--- config.mk ---
export PLATFORM = asap7
export DESIGN_NAME = spi_master
export DESIGN_NICKNAME = d
export VERILOG_FILES = /design/src/rtl/spi_master.sv
export SDC_FILE = /design/constraint.sdc
export NUM_CORES = 1
export LEC_CHECK = 0
export BUFFER_PORTS_ARGS = -buffer_cell BUFx2_ASAP7_75t_R
export CORE_ASPECT_RATIO = 1.1
export CORE_MARGIN = 2
export CORE_UTILIZATION = 64
export CORNER = BC
export CTS_CLUSTER_SIZE = 10
export DETAILED_ROUTE_END_ITERATION = 8
export PLACE_DENSITY = 0.87
export SLEW_MARGIN = 25
export SYNTH_ARGS = -nofsm -noshare
export SYNTH_HDL_FRONTEND = slang
export SYNTH_SLANG_ARGS = --single-unit
--- constraint.sdc ---
# times in ps, capacitances in fF
create_clock -name clk -period 560 [get_ports clk]
set_clock_uncertainty 15 [all_clocks]
set_input_delay 28 -clock clk [delete_from_list [all_inputs] [get_ports clk]]
set_output_delay 28 -clock clk [all_outputs]
set_load 2 [all_outputs]
--- src/rtl/spi_master.sv ---
`default_nettype none
// ============================================================================
// Module      : spi_master
// Description : Single-byte full-duplex SPI master. Programmable sck
//               half-period (comp+1 clk cycles), polarity, phase, bit order
//               and independent drive/capture enables. Settings are captured
//               when a request is accepted, so a transfer in flight is
//               immune to later input changes.
// Revision    : 1.0 - initial release
// ============================================================================
module spi_master (
    input  logic       clk,
    input  logic       resetn,
    input  logic [7:0] comp,
    input  logic       cpol,
    input  logic       cpha,
    input  logic [1:0] tr_en,
    input  logic       msb_lsb,
    input  logic [7:0] tx_data,
    output logic [7:0] rx_data,
    input  logic       tx_req,
    output logic       tx_req_ack,
    output logic       sck,
    output logic       cs,
    output logic       sdo,
    input  logic       sdi
);

    localparam logic [1:0] c_ST_IDLE   = 2'd0;
    localparam logic [1:0] c_ST_XFER   = 2'd1;
    localparam logic [1:0] c_ST_DONE   = 2'd2;
    localparam logic [4:0] c_LAST_EDGE = 5'd16;

    logic [1:0] r_state;
    logic [1:0] w_state_next;

    // Shadow copies of the configuration, taken when a request is accepted
    logic [7:0] r_comp;
    logic       r_cpol;
    logic       r_cpha;
    logic       r_msb;
    logic [1:0] r_tr_en;

    logic [7:0] r_cnt;      // half-period counter, 0..r_comp
    logic [4:0] r_edge;     // number of sck edges already produced
    logic [7:0] r_tx;       // bits still to be presented on sdo
    logic [7:0] r_rx;       // bits captured so far
    logic [7:0] r_rx_data;
    logic       r_sck;
    logic       r_cs;
    logic       r_sdo;
    logic       r_ack;

    logic       w_wrap;
    logic       w_last;
    logic [4:0] w_edge_next;
    logic       w_odd;
    logic       w_shift;
    logic       w_sample;

    assign w_wrap      = (r_cnt == r_comp);
    assign w_last      = w_wrap && (r_edge == c_LAST_EDGE);
    assign w_edge_next = r_edge + 5'd1;
    assign w_odd       = w_edge_next[0];
    // Mode cpha=0 presents bit 0 at cs fall, so only edges 2..14 shift;
    // cpha=1 presents every bit on an odd (leading) edge.
    assign w_shift     = r_cpha ? w_odd : (!w_odd && (w_edge_next != c_LAST_EDGE));
    assign w_sample    = r_cpha ? !w_odd : w_odd;

    assign rx_data    = r_rx_data;
    assign tx_req_ack = r_ack;
    assign sck        = r_sck;
    assign cs         = r_cs;
    assign sdo        = r_sdo;

    // Next-state decode for the transfer sequencer
    always_comb begin
        w_state_next = r_state;
        case (r_state)
            c_ST_IDLE: if (tx_req) w_state_next = c_ST_XFER;
            c_ST_XFER: if (w_last) w_state_next = c_ST_DONE;
            c_ST_DONE: w_state_next = c_ST_IDLE;
            default:   w_state_next = c_ST_IDLE;
        endcase
    end

    // State register
    always_ff @(posedge clk or posedge resetn) begin
        if (resetn) r_state <= c_ST_IDLE;
        else        r_state <= w_state_next;
    end

    // Pin timing, shift registers and configuration shadows
    always_ff @(posedge clk or posedge resetn) begin
        if (resetn) begin
            r_comp    <= 8'd0;
            r_cpol    <= 1'b0;
            r_cpha    <= 1'b0;
            r_msb     <= 1'b0;
            r_tr_en   <= 2'b00;
            r_cnt     <= 8'd0;
            r_edge    <= 5'd0;
            r_tx      <= 8'd0;
            r_rx      <= 8'd0;
            r_rx_data <= 8'd0;
            r_sck     <= 1'b0;
            r_cs      <= 1'b1;
            r_sdo     <= 1'b0;
            r_ack     <= 1'b0;
        end else begin
            r_ack <= 1'b0;
            case (r_state)
                c_ST_IDLE: begin
                    r_sck <= cpol;
                    r_cs  <= 1'b1;
                    r_sdo <= 1'b0;
                    if (tx_req) begin
                        r_comp  <= comp;
                        r_cpol  <= cpol;
                        r_cpha  <= cpha;
                        r_msb   <= msb_lsb;
                        r_tr_en <= tr_en;
                        r_cnt   <= 8'd0;
                        r_edge  <= 5'd0;
                        r_rx    <= 8'd0;
                        r_cs    <= 1'b0;
                        if (!cpha) begin
                            // First bit goes out with cs; keep the rest queued
                            r_sdo <= tr_en[0] & (msb_lsb ? tx_data[7] : tx_data[0]);
                            r_tx  <= msb_lsb ? {tx_data[6:0], 1'b0} : {1'b0, tx_data[7:1]};
                        end else begin
                            r_tx  <= tx_data;
                        end
                    end
                end
                c_ST_XFER: begin
                    r_cnt <= w_wrap ? 8'd0 : r_cnt + 8'd1;
                    if (w_wrap) begin
                        if (r_edge == c_LAST_EDGE) begin
                            // Trailing half-period elapsed: close the frame
                            r_cs  <= 1'b1;
                            r_ack <= 1'b1;
                            r_sdo <= 1'b0;
                            r_sck <= r_cpol;
                            if (r_tr_en[1]) r_rx_data <= r_rx;
                        end else begin
                            r_sck  <= ~r_sck;
                            r_edge <= w_edge_next;
                            if (w_shift) begin
                                r_sdo <= r_tr_en[0] & (r_msb ? r_tx[7] : r_tx[0]);
                                r_tx  <= r_msb ? {r_tx[6:0], 1'b0} : {1'b0, r_tx[7:1]};
                            end
                            if (w_sample && r_tr_en[1]) begin
                                r_rx <= r_msb ? {r_rx[6:0], sdi} : {sdi, r_rx[7:1]};
                            end
                        end
                    end
                end
                c_ST_DONE: begin
                    r_cs  <= 1'b1;
                    r_sdo <= 1'b0;
                    r_sck <= r_cpol;
                end
                default: begin
                    r_cs  <= 1'b1;
                    r_sdo <= 1'b0;
                end
            endcase
        end
    end

endmodule
`default_nettype wire

# ---- After elaboration in Yosys (flattened, before gate mapping)
# Index checks and enable logic that the tools add are counted.
dict set report classes {
  n_reduce_logical 17
  add_sub_neg 2
  eq_ne 13
  n_bitwise 3
  mux 43
}
# operator count
set ops {}
lappend ops {{8-bit two-way mux} 13}
lappend ops {{8-bit case mux with 2 select lines} 3}
lappend ops {{1-bit two-way mux} 17}
lappend ops {{5-bit two-way mux} 3}
lappend ops {{2-bit inequality test (second input constant)} 7}
lappend ops {{2-bit AND reduction} 6}
lappend ops {{5-bit case mux with 2 select lines} 1}
lappend ops {{5-bit AND reduction} 2}
lappend ops {{8-bit by 1-bit adder with 8-bit output (second input constant)} 1}
lappend ops {{8-bit equality test} 1}
lappend ops {{4-bit AND reduction} 2}
lappend ops {{5-bit by 1-bit adder with 5-bit output (second input constant)} 1}
lappend ops {{5-bit equality test (second input constant)} 1}
lappend ops {{5-bit inequality test (second input constant)} 1}
lappend ops {{2-bit two-way mux} 2}
lappend ops {{1-bit case mux with 2 select lines} 2}
lappend ops {{2-bit case mux with 2 select lines} 1}
lappend ops {{1-bit logical AND} 3}
lappend ops {{3-bit inequality test (second input constant)} 1}
lappend ops {{1-bit case mux with 3 select lines} 1}
lappend ops {{3-bit nonzero test} 1}
lappend ops {{1-bit AND} 2}
lappend ops {{2-bit by 1-bit equality test with 1-bit output (second input constant)} 1}
lappend ops {{2-bit equality test (second input constant)} 1}
lappend ops {{4 further kinds} 4}
dict set report totals {
  reg_bits 56
  inputBits 25
  out_inout_bits 12
  elab_cells 93
}

# ---- Logic depth before layout (Yosys ltp)
# Gate-level depths: netlist (run 1).
dict set report depth {
  ltp_word 8
  mapped_depth 8
  mapped_depth_nobuf 5
}

# ---- Worst setup path after synthesis (run 1)
# No wires, ideal clock.
dict set report synth_timing {
  path_kind {register -> register}
  start {reg r_edge[0]}
  end {reg r_edge[0]}
  arrival_time_ps 206.5
  path_buffers 1
  path_slack_ps 323.8
  path_stages_with_launch 7
  period_less_slack_ps 236.2
  required_time_ps 530.3
  setup_ps 14.7
  cell_sequence {DFFASRHQNx1 AND4x1 AOI211x1 NOR2x2 OR2x2 BUFx3 OA21x2}
}
dict set report synth_via {
  elab_chain_len 4
  elab_cells_between_ends 7
  classes_between {add/sub (1); eq/ne (2); mux (3); reduce/logical (1)}
}
# element line
set synth_rtl {}
lappend synth_rtl {{from (decl)} 45} ;# logic [4:0] r_edge;
lappend synth_rtl {{from (signal assigned)} 148} ;# r_edge <= w_edge_next;
lappend synth_rtl {{5-bit by 1-bit adder with 5-bit output} 63} ;# assign w_edge_next = r_edge + 5'd1;
lappend synth_rtl {{5-bit two-way mux} 139} ;# if (r_edge == c_LAST_EDGE) begin
lappend synth_rtl {{5-bit two-way mux} 138} ;# if (w_wrap) begin
lappend synth_rtl {{5-bit case mux with 2 select lines} 112} ;# case (r_state)
# Several ways; a longest one is shown, not always the timed one. The select of a mux whose other input is x is not followed.
# A chain may end at the register's enable or synchronous reset.

# ---- Worst setup path after layout (run 1)
dict set report layout_timing {
  start {reg r_state[0]}
  end {reg r_rx[0]}
}
dict set report layout_via {
  elab_chain_len 3
  elab_cells_between_ends 9
  classes_between {eq/ne (5); mux (1); reduce/logical (3)}
}
# element line
set layout_rtl {}
lappend layout_rtl {{from (decl)} 34} ;# logic [1:0] r_state;
lappend layout_rtl {{from (signal assigned)} 89} ;# if (resetn) r_state <= c_ST_IDLE;
lappend layout_rtl {{from (signal assigned)} 90} ;# else r_state <= w_state_next;
lappend layout_rtl {{2-bit by 1-bit equality test with 1-bit output / 2-bit zero test (equally long branches)} 112}
lappend layout_rtl {{2-bit inequality test (no line) / 2-bit nonzero test (equally long branches)} n/a}
lappend layout_rtl {{5-bit AND reduction (no line)} n/a}
lappend layout_rtl {{to (signal assigned)} 154} ;# r_rx <= r_msb ? {r_rx[6:0], sdi} : {sdi, r_rx[7:1]};
lappend layout_rtl {{to (decl)} 47} ;# logic [7:0] r_rx;
# Several ways; a longest one is shown, not always the timed one.

==> flow_summary.json, run 1 <==
{
  "status": "finished, final reports clean",
  "via_per_inst": 6.718,
  "die_y_um": 13.13,
  "root_buffer": "BUFx2",
  "hpwl_um": 650.7,
  "clkPwrFrac": 0.377,
  "cts_resized": 0,
  "io_buffers": 36,
  "cts.clk_slew.worst_paths_ps": 38,
  "cts_tree": "done",
  "reg2reg_from": "r_state[0]",
  "min_from": "msb_lsb",
  "drc_errors": 0,
  "avgSynthCellArea_um2": 0.1461,
  "grt_max_degree": 36,
  "die_width_um": 12.30,
  "setup_viol": 0,
  "syn_inst": 332,
  "grt_util_all_layers": 0.06739,
  "p_int_mw": 0.1403,
  "nets": 465,
  "worst_slew_pin_slew_ps": 223.9,
  "relSlewSlack": 0.3004,
  "vias": 3406,
  "dr.first_iter.drc_count": 104,
  "p_leak_nw": 32.34,
  "grt_pass1_vias": 3209,
  "preCtsSetupSlack_ps": 277.5,
  "p_sw_frac": 0.3050,
  "timing.final.crit_share": 0.5258,
  "max_clock_freq_ghz": 3.397,
  "die-area_um2": 161.5,
  "cts_sinks": 56,
  "setup_tns_ps": 0,
  "pwr-share-seq": 0.519,
  "ys_seq_elements": 56,
  "r2r_end": "r_rx[0]",
  "min_path_type": "primary input to register",
  "ys_seq_area_frac": 0.4376,
  "r2r_slack_ps": 266,
  "drive_gt1_frac": 0.3537,
  "h-tree-depth": 2,
  "hold_violations": 0,
  "hold_depth": 4,
  "fillers": 379,
  "p_sw_mw": 0.06157,
  "cts_buffer_depth": 2,
  "postRouteAntennaNets": 0,
  "gp_congestion": 0.5759,
  "finalCriticalPeriod_ps": 294.4,
  "dr.pass1.iters": 4,
  "worst_slack_ps": 265.6,
  "reg2regPathDepth": 5,
  "rsz0062_at_grt": "false",
  "area_delta_synth_final_pct": 16.86,
  "startpoint_type": "register",
  "grt_first_pass_wirelength_mm": 1.488,
  "cts_buffers": 5,
  "post_drt_wl_per_cell_um": 1.751,
  "antenna_cells": 0,
  "drv_slew": 0,
  "io_pins": 37,
  "setup.worst_path.end_class": "register",
  "vdd_drop_max_uv": 1597,
  "routed_wl_um": 888,
  "critPathRequiredTime_ps": 574,
  "core_um2": 73.13,
  "initial_core_util": 0.6633,
  "ys_types": 36,
  "holdPathEnd": "r_msb",
  "netlist_area_um2": 48.51,
  "clock_latency_ps": 45,
  "power_frac_comb": 0.104,
  "critPathKind": "register to register",
  "yosysWarnings": 1,
  "cp_max_fo": 24,
  "rows": 33,
  "grt-ovfl-total": 0,
  "cap_viol_max_count": 0,
  "cp.arrival_ps": 308,
  "pwr_density_cell_mw_per_mm2": 3562
}
[layer usage]
layer  vias to the layer above  global-route usage  routed length [um]
M3                         215              0.1398                 455
M2                        1857              0.1527                 314
M6                           0                   0                   0
M7                           -                   0                   0
M4                          23             0.01956                  95
M5                           0             0.01479                  23
M1                        1311                   -                   -
[stage by stage]
stage	instance area [um2]	instances	total power [mW]	hold slack [ps]	utilization
floorplan	50.91	387	0.1186	17.88	-
detailed placement	53.74	469	0.1240	24.76	0.7348
global route	56.69	507	0.2073	0.2446	0.7751
global placement	53.74	469	0.1239	24.79	0.7348
finish	56.69	507	0.2019	0.7172	0.7751
CTS	56.69	507	0.2014	0.2076	0.7751
[power groups by stage]
| stage | Clock, mW | Combinational [mW] | Sequential (mW) |
|---|---|---|---|
| 3_3_place_gp | 0 | 0.0158 | 0.108 |
| 6_report | 0.0761 | 0.0211 | 0.105 |
| 5_1_grt | 0.0801 | 0.0224 | 0.105 |
| 2_1_floorplan | 0 | 0.0103 | 0.108 |
| 4_1_cts | 0.0760 | 0.0207 | 0.105 |
| 3_5_place_dp | 0 | 0.0159 | 0.108 |
[final cells by class]
cell class / count / area [um2] / share of cell area
clock buffer: 6 / 0.5978 / 0.01055
clock inverter: 2 / 0.1604 / 0.002829
inverter: 33 / 1.443 / 0.02546
multi-input combinational: 221 / 23.98 / 0.4231
sequential: 56 / 21.23 / 0.3745
tap: 66 / 1.925 / 0.03395
tie: 56 / 2.449 / 0.04321
timing repair buffer: 67 / 4.899 / 0.08642
[cells by family after synthesis]
logic type	count (synthesis)	share of synthesized area
xor gates and xnor gates	10	0.03336
buffers and inverters	54	0.06703
and+or+nand+nor	103	0.2020
other	1	0.0009017
AOI/OAI and AO/OA	108	0.2591
DFF	56	0.4376
[worst max-delay path by stage]
stage | from | end | slack [ps]
finish | r_state[0] | r_rx[0] | 266
global route | r_state[0] | r_rx[0] | 256
CTS | r_state[0] | r_rx[0] | 271
detailed placement | r_state[0] | r_rx[0] | 277
global placement | r_state[0] | r_rx[0] | 284
floorplan | r_edge[0] | r_edge[0] | 324
[layout by cell type, fill, tap and decap left out, drive strengths merged]
cell and count:
AND3 12, OA22 2, OR2 8, AOI22 6, AO221 7, AND4 5
OAI22 14, XOR2 9, AOI211 4, NAND3 2, OR4 8, AO21 25
NAND2 21, AO22 1, DFFASRHQN 56, TIEHI 56, XNOR2 1, OR5 2
OAI21 7, AND2 25, AOI21 8, OA21 27, INV 35, NOR3 2
BUF 73, AND5 1, OA211 6, OR3 5, NOR2 12, AO32 1
[flip-flops by register name (all words and copies together), names as in the netlist]
register and flops:
tx_req_ack 1, r_cpha 1, r_tx 8, sck 1, rx_data 8, r_msb 1, r_comp 8, r_cpol 1
r_tr_en 2, r_cnt 8, sdo 1, r_rx 8, r_edge 5, cs 1, r_state 2
[cell usage after synthesis (all sizes together)]
cell | n | area share
AND4 | 5 | 0.011
AOI22 | 6 | 0.018
NOR2 | 12 | 0.023
TIEHI | 1 | 0.00090
INV | 33 | 0.030
OA21 | 27 | 0.057
AND2 | 25 | 0.045
NAND2 | 21 | 0.038
OA22 | 2 | 0.0060
OR5 | 2 | 0.0048
OAI22 | 14 | 0.042
AO22 | 1 | 0.0027
AND5 | 1 | 0.0024
AOI211 | 4 | 0.014
AO21 | 25 | 0.045
OA211 | 6 | 0.014
OR2 | 8 | 0.014
AOI21 | 8 | 0.019
NAND3 | 2 | 0.0066
XOR2 | 9 | 0.030
BUF | 21 | 0.037
DFFASRHQN | 56 | 0.44
OR4 | 8 | 0.017
NOR3 | 2 | 0.0093
OR3 | 5 | 0.0090
XNOR2 | 1 | 0.0033
OAI21 | 7 | 0.017
AO221 | 7 | 0.021
AND3 | 12 | 0.022
AO32 | 1 | 0.0024
[repair_timing]
item | 4_1_cts | 5_1_grt
setup buffers | 0 | 0
hold buffers | 30 | 0
endpoints found under the hold margin | 19 | 0
[critical path: stages (launching register included)]
cell	delay, ps
DFFASRHQNx1	68
INVx1	26
AND2x2	49
OA21x2	43
AOI211x1	47
OAI22x1	24
No activity file was read; power rests on OpenSTA's default activity.
==> inputs of run 2 (changes only) <==
--- a/config.mk
+++ b/config.mk
@@ -8,11 +8,11 @@
 export BUFFER_PORTS_ARGS = -buffer_cell BUFx2_ASAP7_75t_R
 export CORE_ASPECT_RATIO = 1.1
 export CORE_MARGIN = 2
-export CORE_UTILIZATION = 64
+export CORE_UTILIZATION = 60
 export CORNER = BC
 export CTS_CLUSTER_SIZE = 10
 export DETAILED_ROUTE_END_ITERATION = 8
-export PLACE_DENSITY = 0.87
+export PLACE_DENSITY = 0.82
 export SLEW_MARGIN = 25
 export SYNTH_ARGS = -nofsm -noshare
 export SYNTH_HDL_FRONTEND = slang
==> constraint.sdc (replaced) <==
# times in ps, capacitances in fF
create_clock -name clk -period 271 [get_ports clk]
set_clock_uncertainty 15 [all_clocks]
set_input_delay 13.55 -clock clk [delete_from_list [all_inputs] [get_ports clk]]
set_output_delay 13.55 -clock clk [all_outputs]
set_load 2 [all_outputs]
==> run 2 against run 1 <==
Against the previous run:
- critical path depth stayed put
- sequential share of layout area is 2.3 points lower
- non-clock buffer count is 48 higher
- power is 100% higher
- via count is 5.8% higher
- register-to-register slack worse by 250 ps
- clock-buffer cell count is 1 higher
- largest power group unchanged
- cell area is 6.6% higher
- die area is 4.6% higher
- largest cell class unchanged
- fmax is 14% higher
- clock power is 92% higher
==> flow_summary.json, run 2 (same netlist as run 1, synthesis figures left out) <==
{
  "critPathRequiredTime_ps": 285,
  "hold_violations": 0,
  "fillers": 401,
  "rsz0062_at_grt": "false",
  "crit_buf_inv": 0,
  "vdd_drop_max_uv": 2446,
  "initial_core_util": 0.6233,
  "use_m3": 0.1527,
  "worst_slew_pin_slew_ps": 80.68,
  "cp_max_fo": 13,
  "timing.final.crit_share": 0.9499,
  "crit_top_cell": "OR4x2",
  "root_buffer": "BUFx2",
  "cap_viol_max_count": 0,
  "grtUsagem2": 0.1459,
  "nets": 513,
  "routed_wl_um": 966,
  "max_clock_freq_ghz": 3.885,
  "setup.worst_path.end_class": "register",
  "vias": 3605,
  "drv_slew": 0,
  "core_um2": 77.83,
  "cts_buffer_depth": 2,
  "stdcell_area_um2": 60.40,
  "clock_latency_ps": 43,
  "multi_input_area_um2": 24.00,
  "die_width_um": 12.57,
  "grt_pass1_vias": 3439,
  "status": "finished, final reports clean",
  "cts.clk_slew.worst_paths_ps": 35,
  "min_path_type": "primary input to register",
  "die-area_um2": 168.9,
  "grt_util_all_layers": 0.06939,
  "startpoint_type": "register",
  "area_delta_synth_final_pct": 24.53,
  "pwr_density_cell_mw_per_mm2": 6839,
  "cp.arrival_ps": 271,
  "setup_tns_ps": 0,
  "grt_first_pass_wirelength_mm": 1.596,
  "via_per_inst": 6.472,
  "gp_congestion": 0.5753,
  "relSlewSlack": 0.7479,
  "mostFrequentLayoutCell": "BUFx2",
  "dr.first_iter.drc_count": 138,
  "finalCriticalPeriod_ps": 257.4,
  "grt_max_degree": 26,
  "placed_cell_area_um2": 55.02,
  "grt-ovfl-total": 0,
  "worst_slack_ps": 13.57,
  "grt-busiest-layer": "M3",
  "drc_errors": 0,
  "io_buffers": 36,
  "regArea_um2": 21.23,
  "p_leak_nw": 36.30,
  "rows": 34,
  "cts_buffers": 5,
  "setup_viol": 0,
  "critPathKind": "register to register",
  "h-tree-depth": 2,
  "cp_top_family": "simple AND/OR/NAND/NOR gates",
  "drive_gt1_frac": 0.4192,
  "cts_tree": "done",
  "io_pins": 37,
  "crit_slowest_cell": "DFFASRHQNx1",
  "power_mw": 0.4131,
  "cts_sinks": 56,
  "preCtsSetupSlack_ps": 14.31,
  "max_stage_delay_ps": 60,
  "die_y_um": 13.43,
  "crit_chain": "XOR2x2 -> OR4x2 -> OA21x2 -> OR4x2 -> OAI22x1",
  "final_cell_mix": "106 x BUFx2, 56 x DFFASRHQNx1, 56 x TIEHIx1",
  "postLayoutCoreUtil": 0.7761,
  "m4_usage": 0.01702,
  "postRouteAntennaNets": 0,
  "post_drt_wl_per_cell_um": 1.734,
  "antenna_cells": 0,
  "dr.pass1.iters": 4,
  "hpwl_um": 698.1
}
## run 2: cell count changes in the layout (fill, tap and decap cells not counted)
| cell | delta |
|---|---|
| BUFx8 | +1 |
| INVx3 | -1 |
| OR4x1 | -1 |
| BUFx2 | +35 |
| BUFx12 | -1 |
| BUFx3 | +14 |
| OR4x2 | +1 |
## run 2: final timing paths
kind | to | slack, ps | depth (start not counted) | startpoint
setup / recovery | r_rx[0] | 14 | 5 | r_cnt[1]
min in group asynchronous | cs | 4 | 6 | resetn
hold / removal | r_comp[6] | 2 | 5 | comp[6]
setup reg to reg | r_rx[0] | 14 | 5 | r_cnt[1]
hold reg to reg | sdo | 26 | 1 | sdo
max in group asynchronous | sck | 187 | 7 | resetn
## run 2: area by class of cell
| cell class | instances | share of cell area |
|---|---|---|
| Multi-Input combinational cell | 221 | 0.3973 |
| Sequential cell | 56 | 0.3514 |
| Timing Repair Buffer | 115 | 0.1424 |
| Tie cell | 56 | 0.04055 |
| Tap cell | 68 | 0.03283 |
| Inverter | 33 | 0.02390 |
| Clock buffer | 7 | 0.01014 |
| Clock inverter | 1 | 0.001448 |
## run 2: where the power goes
group,internal [mW],total (mW),switching [mW]
sequential,0.216,0.216,0
clock,0.0494,0.146,0.0965
combinational,0.0233,0.0513,0.0280
## run 2: stage by stage
stage / instances / hold slack (ps)
detailed placement: 485 / 15.09
CTS: 554 / 0.4862
global route: 557 / 0.02499
floorplan: 387 / 3.434
global placement: 485 / 14.98
finish: 557 / 1.804
## run 2: routing by layer
layer  wire [um]  up-vias  part of all wire
M3           505      237              0.52
M2           326     1934              0.34
M5            29        0             0.030
M6             0        0                 0
M1             -     1407                 -
M7             0        -                 0
M4           105       27              0.11
## run 2: timing repair
item,CTS,global route
endpoints found under the setup margin,0,1
hold endpoints to repair,36,3
gates resized for setup,0,1
hold buffers,61,3
setup buffers,0,0
## run 2: worst min-delay path: cells and delay by family
kind / cells / cell delay (ps)
AO/OA/AOI/OAI: 1 / 15
buffers and inverters: 4 / 46
==> inputs of run 3 (changes only) <==
--- a/config.mk
+++ b/config.mk
@@ -5,6 +5,7 @@
 export SDC_FILE = /design/constraint.sdc
 export NUM_CORES = 1
 export LEC_CHECK = 0
+export ABC_AREA = 1
 export BUFFER_PORTS_ARGS = -buffer_cell BUFx2_ASAP7_75t_R
 export CORE_ASPECT_RATIO = 1.1
 export CORE_MARGIN = 2
==> run 3 against run 2 <==
Against the previous run:
- synthesized cell count rose by 17%
- utilization fell by 0.84 points
- sequential power rose by 92%
- worst setup slack improved by 21 ps
- sequential cell count did not move
- critical endpoint is now r_tx[4]
- area after synthesis rose by 15%
- clock power rose by 7%
- non-clock buffer count rose by 7
- via count rose by 9.6%
==> flow_summary.json, run 3 <==
{
  "status": "finished, final reports clean",
  "worst_slew_pin_slew_ps": 104.9,
  "initial_core_util": 0.6271,
  "grt_max_degree": 27,
  "nets": 581,
  "min_path_type": "primary input to register",
  "r2r_slack_ps": 34,
  "critPathKind": "register to register",
  "p_leak_nw": 34.79,
  "avgSynthCellArea_um2": 0.1426,
  "grt_first_pass_wirelength_mm": 1.739,
  "gp_congestion": 0.5708,
  "dr.first_iter.drc_count": 107,
  "postLayoutCoreUtil": 0.7678,
  "core_um2": 88.70,
  "mostFrequentLayoutCell": "BUFx2",
  "setup.worst_path.end_class": "register",
  "rsz0062_at_grt": "false",
  "dr.pass1.iters": 3,
  "finalCriticalPeriod_ps": 236.8,
  "yosysWarnings": 1,
  "stdcell_area_um2": 68.10,
  "die-area_um2": 185.8,
  "area_delta_synth_final_pct": 22.44,
  "max_clock_freq_ghz": 4.223,
  "vdd_drop_max_uv": 5633,
  "hpwl_um": 765.9,
  "holdPathEnd": "r_tx[1]",
  "reg2regPathDepth": 7,
  "synth-main-ff-cell": "DFFASRHQNx1",
  "crit_slowest_cell": "DFFASRHQNx1",
  "setup_tns_ps": 0,
  "cp_max_fo": 17,
  "ys_seq_elements": 56,
  "io_buffers": 36,
  "regArea_um2": 21.23,
  "final_cell_mix": "116 x BUFx2, 56 x NAND2x1, 56 x DFFASRHQNx1, 56 x TIEHIx1, 47 x INVx1",
  "cp_top_family": "buffers and inverters",
  "multi_input_area_um2": 30.06,
  "antenna_cells": 0,
  "placed_cell_area_um2": 61.97,
  "cp.arrival_ps": 252,
  "fillers": 431,
  "reg2reg_from": "r_state[1]",
  "cts.clk_slew.worst_paths_ps": 36,
  "drc_errors": 0,
  "postRouteAntennaNets": 0,
  "relSlewSlack": 0.6722,
  "clock_latency_ps": 44,
  "ys_seq_area_frac": 0.3817,
  "die_width_um": 13.18,
  "crit_start": "r_state[1]",
  "cts_buffer_depth": 2,
  "grt_util_all_layers": 0.07009,
  "max_stage_delay_ps": 56,
  "grt_pass1_vias": 3700,
  "ys_top_cells_by_count": "56 x DFFASRHQNx1, 56 x NAND2x1, 47 x INVx1",
  "synth_area_leaders": "DFFASRHQNx1 38%, NAND2x1 8.8%, NAND3x1 7.2%",
  "async_reset_ff_frac": 1.000,
  "crit_buf_inv": 3,
  "hold_depth": 6,
  "cts_tree": "done",
  "root_buffer": "BUFx2",
  "crit_top_cell": "BUFx3",
  "min_from": "tx_data[2]",
  "crit_chain": "INVx2 -> NOR2x2 -> BUFx3 -> AOI21x1 -> BUFx3 -> NAND3x1 -> NAND2x1",
  "cts_sinks": 56,
  "r2r_end": "r_tx[4]",
  "drive_gt1_frac": 0.3268,
  "vias": 3951,
  "via_per_inst": 6.281,
  "io_pins": 37,
  "startpoint_type": "register",
  "setup_viol": 0,
  "cap_viol_max_count": 0,
  "timing.final.crit_share": 0.8739,
  "critPathRequiredTime_ps": 286,
  "rows": 36,
  "hold_violations": 0,
  "ys_types": 32,
  "drv_slew": 0,
  "cts_setup_buffers": 0,
  "synth_top_area_cell": "DFFASRHQNx1",
  "netlist_area_um2": 55.62,
  "syn_inst": 390,
  "synth_top_area_frac": 0.3817,
  "cts_buffers": 5,
  "post_drt_wl_per_cell_um": 1.669,
  "grt-ovfl-total": 0,
  "pwr_density_cell_mw_per_mm2": 17160,
  "routed_wl_mm": 1.050,
  "h-tree-depth": 2,
  "die_y_um": 14.10
}
==> run 3: cell types whose count changed after synthesis, moves of 13 or more <==
cell     change
OAI22x1     -13
NAND2x1     +35
AND2x2      -18
INVx1       +14
OA21x2      -21
NAND3x1     +23
OAI21x1     +24
NOR2x1      +19
==> run 3: area by class of cell <==
type / instances / share of cell area
Tie cell: 56 / 0.03597
Multi-Input combinational cell: 263 / 0.4414
Clock buffer: 7 / 0.009848
Clock inverter: 1 / 0.001070
Tap cell: 72 / 0.03083
Inverter: 52 / 0.03511
Timing Repair Buffer: 122 / 0.1340
Sequential cell: 56 / 0.3117
==> run 3: timing repair <==
item	CTS	global route
hold buffers	72	2
endpoints found under the hold margin	43	2
endpoints found under the setup margin	0	0
gates resized for setup	0	0
==> run 3: worst register-to-register path, stage by stage (launching register included) <==
cell and delay, ps:
DFFASRHQNx1 56, INVx2 18, NOR2x2 24, BUFx3 35
AOI21x1 11, BUFx3 34, NAND3x1 21, NAND2x1 10
==> run 3: metrics by stage <==
stage               setup WS [ps]  instances  hold slack [ps]  power, mW
finish                      34.18        629            1.352      1.169
CTS                         35.77        627           0.3585      1.166
global placement            47.01        547            13.41     0.9682
global route                26.89        629            2.052      1.210
detailed placement          43.31        547            13.42     0.9781
floorplan                   58.40        445            1.468     0.9223
==> run 3: kinds of logic (layout without fill, tap and decap cells) <==
| kind of cell | count (synthesis) | in the layout | synth area share |
|---|---|---|---|
| xor+xnor | 18 | 18 | 0.05269 |
| other cells | 1 | 56 | 0.0007864 |
| compound gates | 100 | 100 | 0.2134 |
| buf+inv | 70 | 182 | 0.07706 |
| simple gates | 145 | 145 | 0.2744 |
| flops | 56 | 56 | 0.3817 |
==> run 3: worst max path at each step <==
stage          slack, ps    endpoint  cells past startpoint
2_1_floorplan         58     r_rx[1]                      8
3_3_place_gp          47     r_rx[1]                      7
3_5_place_dp          43  rx_data[4]                      7
4_1_cts               36  r_state[0]                      8
5_1_grt               27     r_rx[0]                      7
6_report              34     r_tx[4]                      7
==> run 3: metal layers <==
layer,GRT usage,routed length [um],share of wire
M4,0.01634,83,0.079
M2,0.1497,371,0.35
M5,0.01470,24,0.023
M3,0.1567,570,0.54
M6,0,0,0
M7,0,0,0
==> run 3: where the power goes <==
group | switching [mW] | leakage [nW] | internal, mW
registers | 0.0740 | 6.17 | 0.340
clock network | 0.0982 | 0.538 | 0.0575
logic | 0.323 | 28.1 | 0.275
total | 0.496 | 34.8 | 0.673
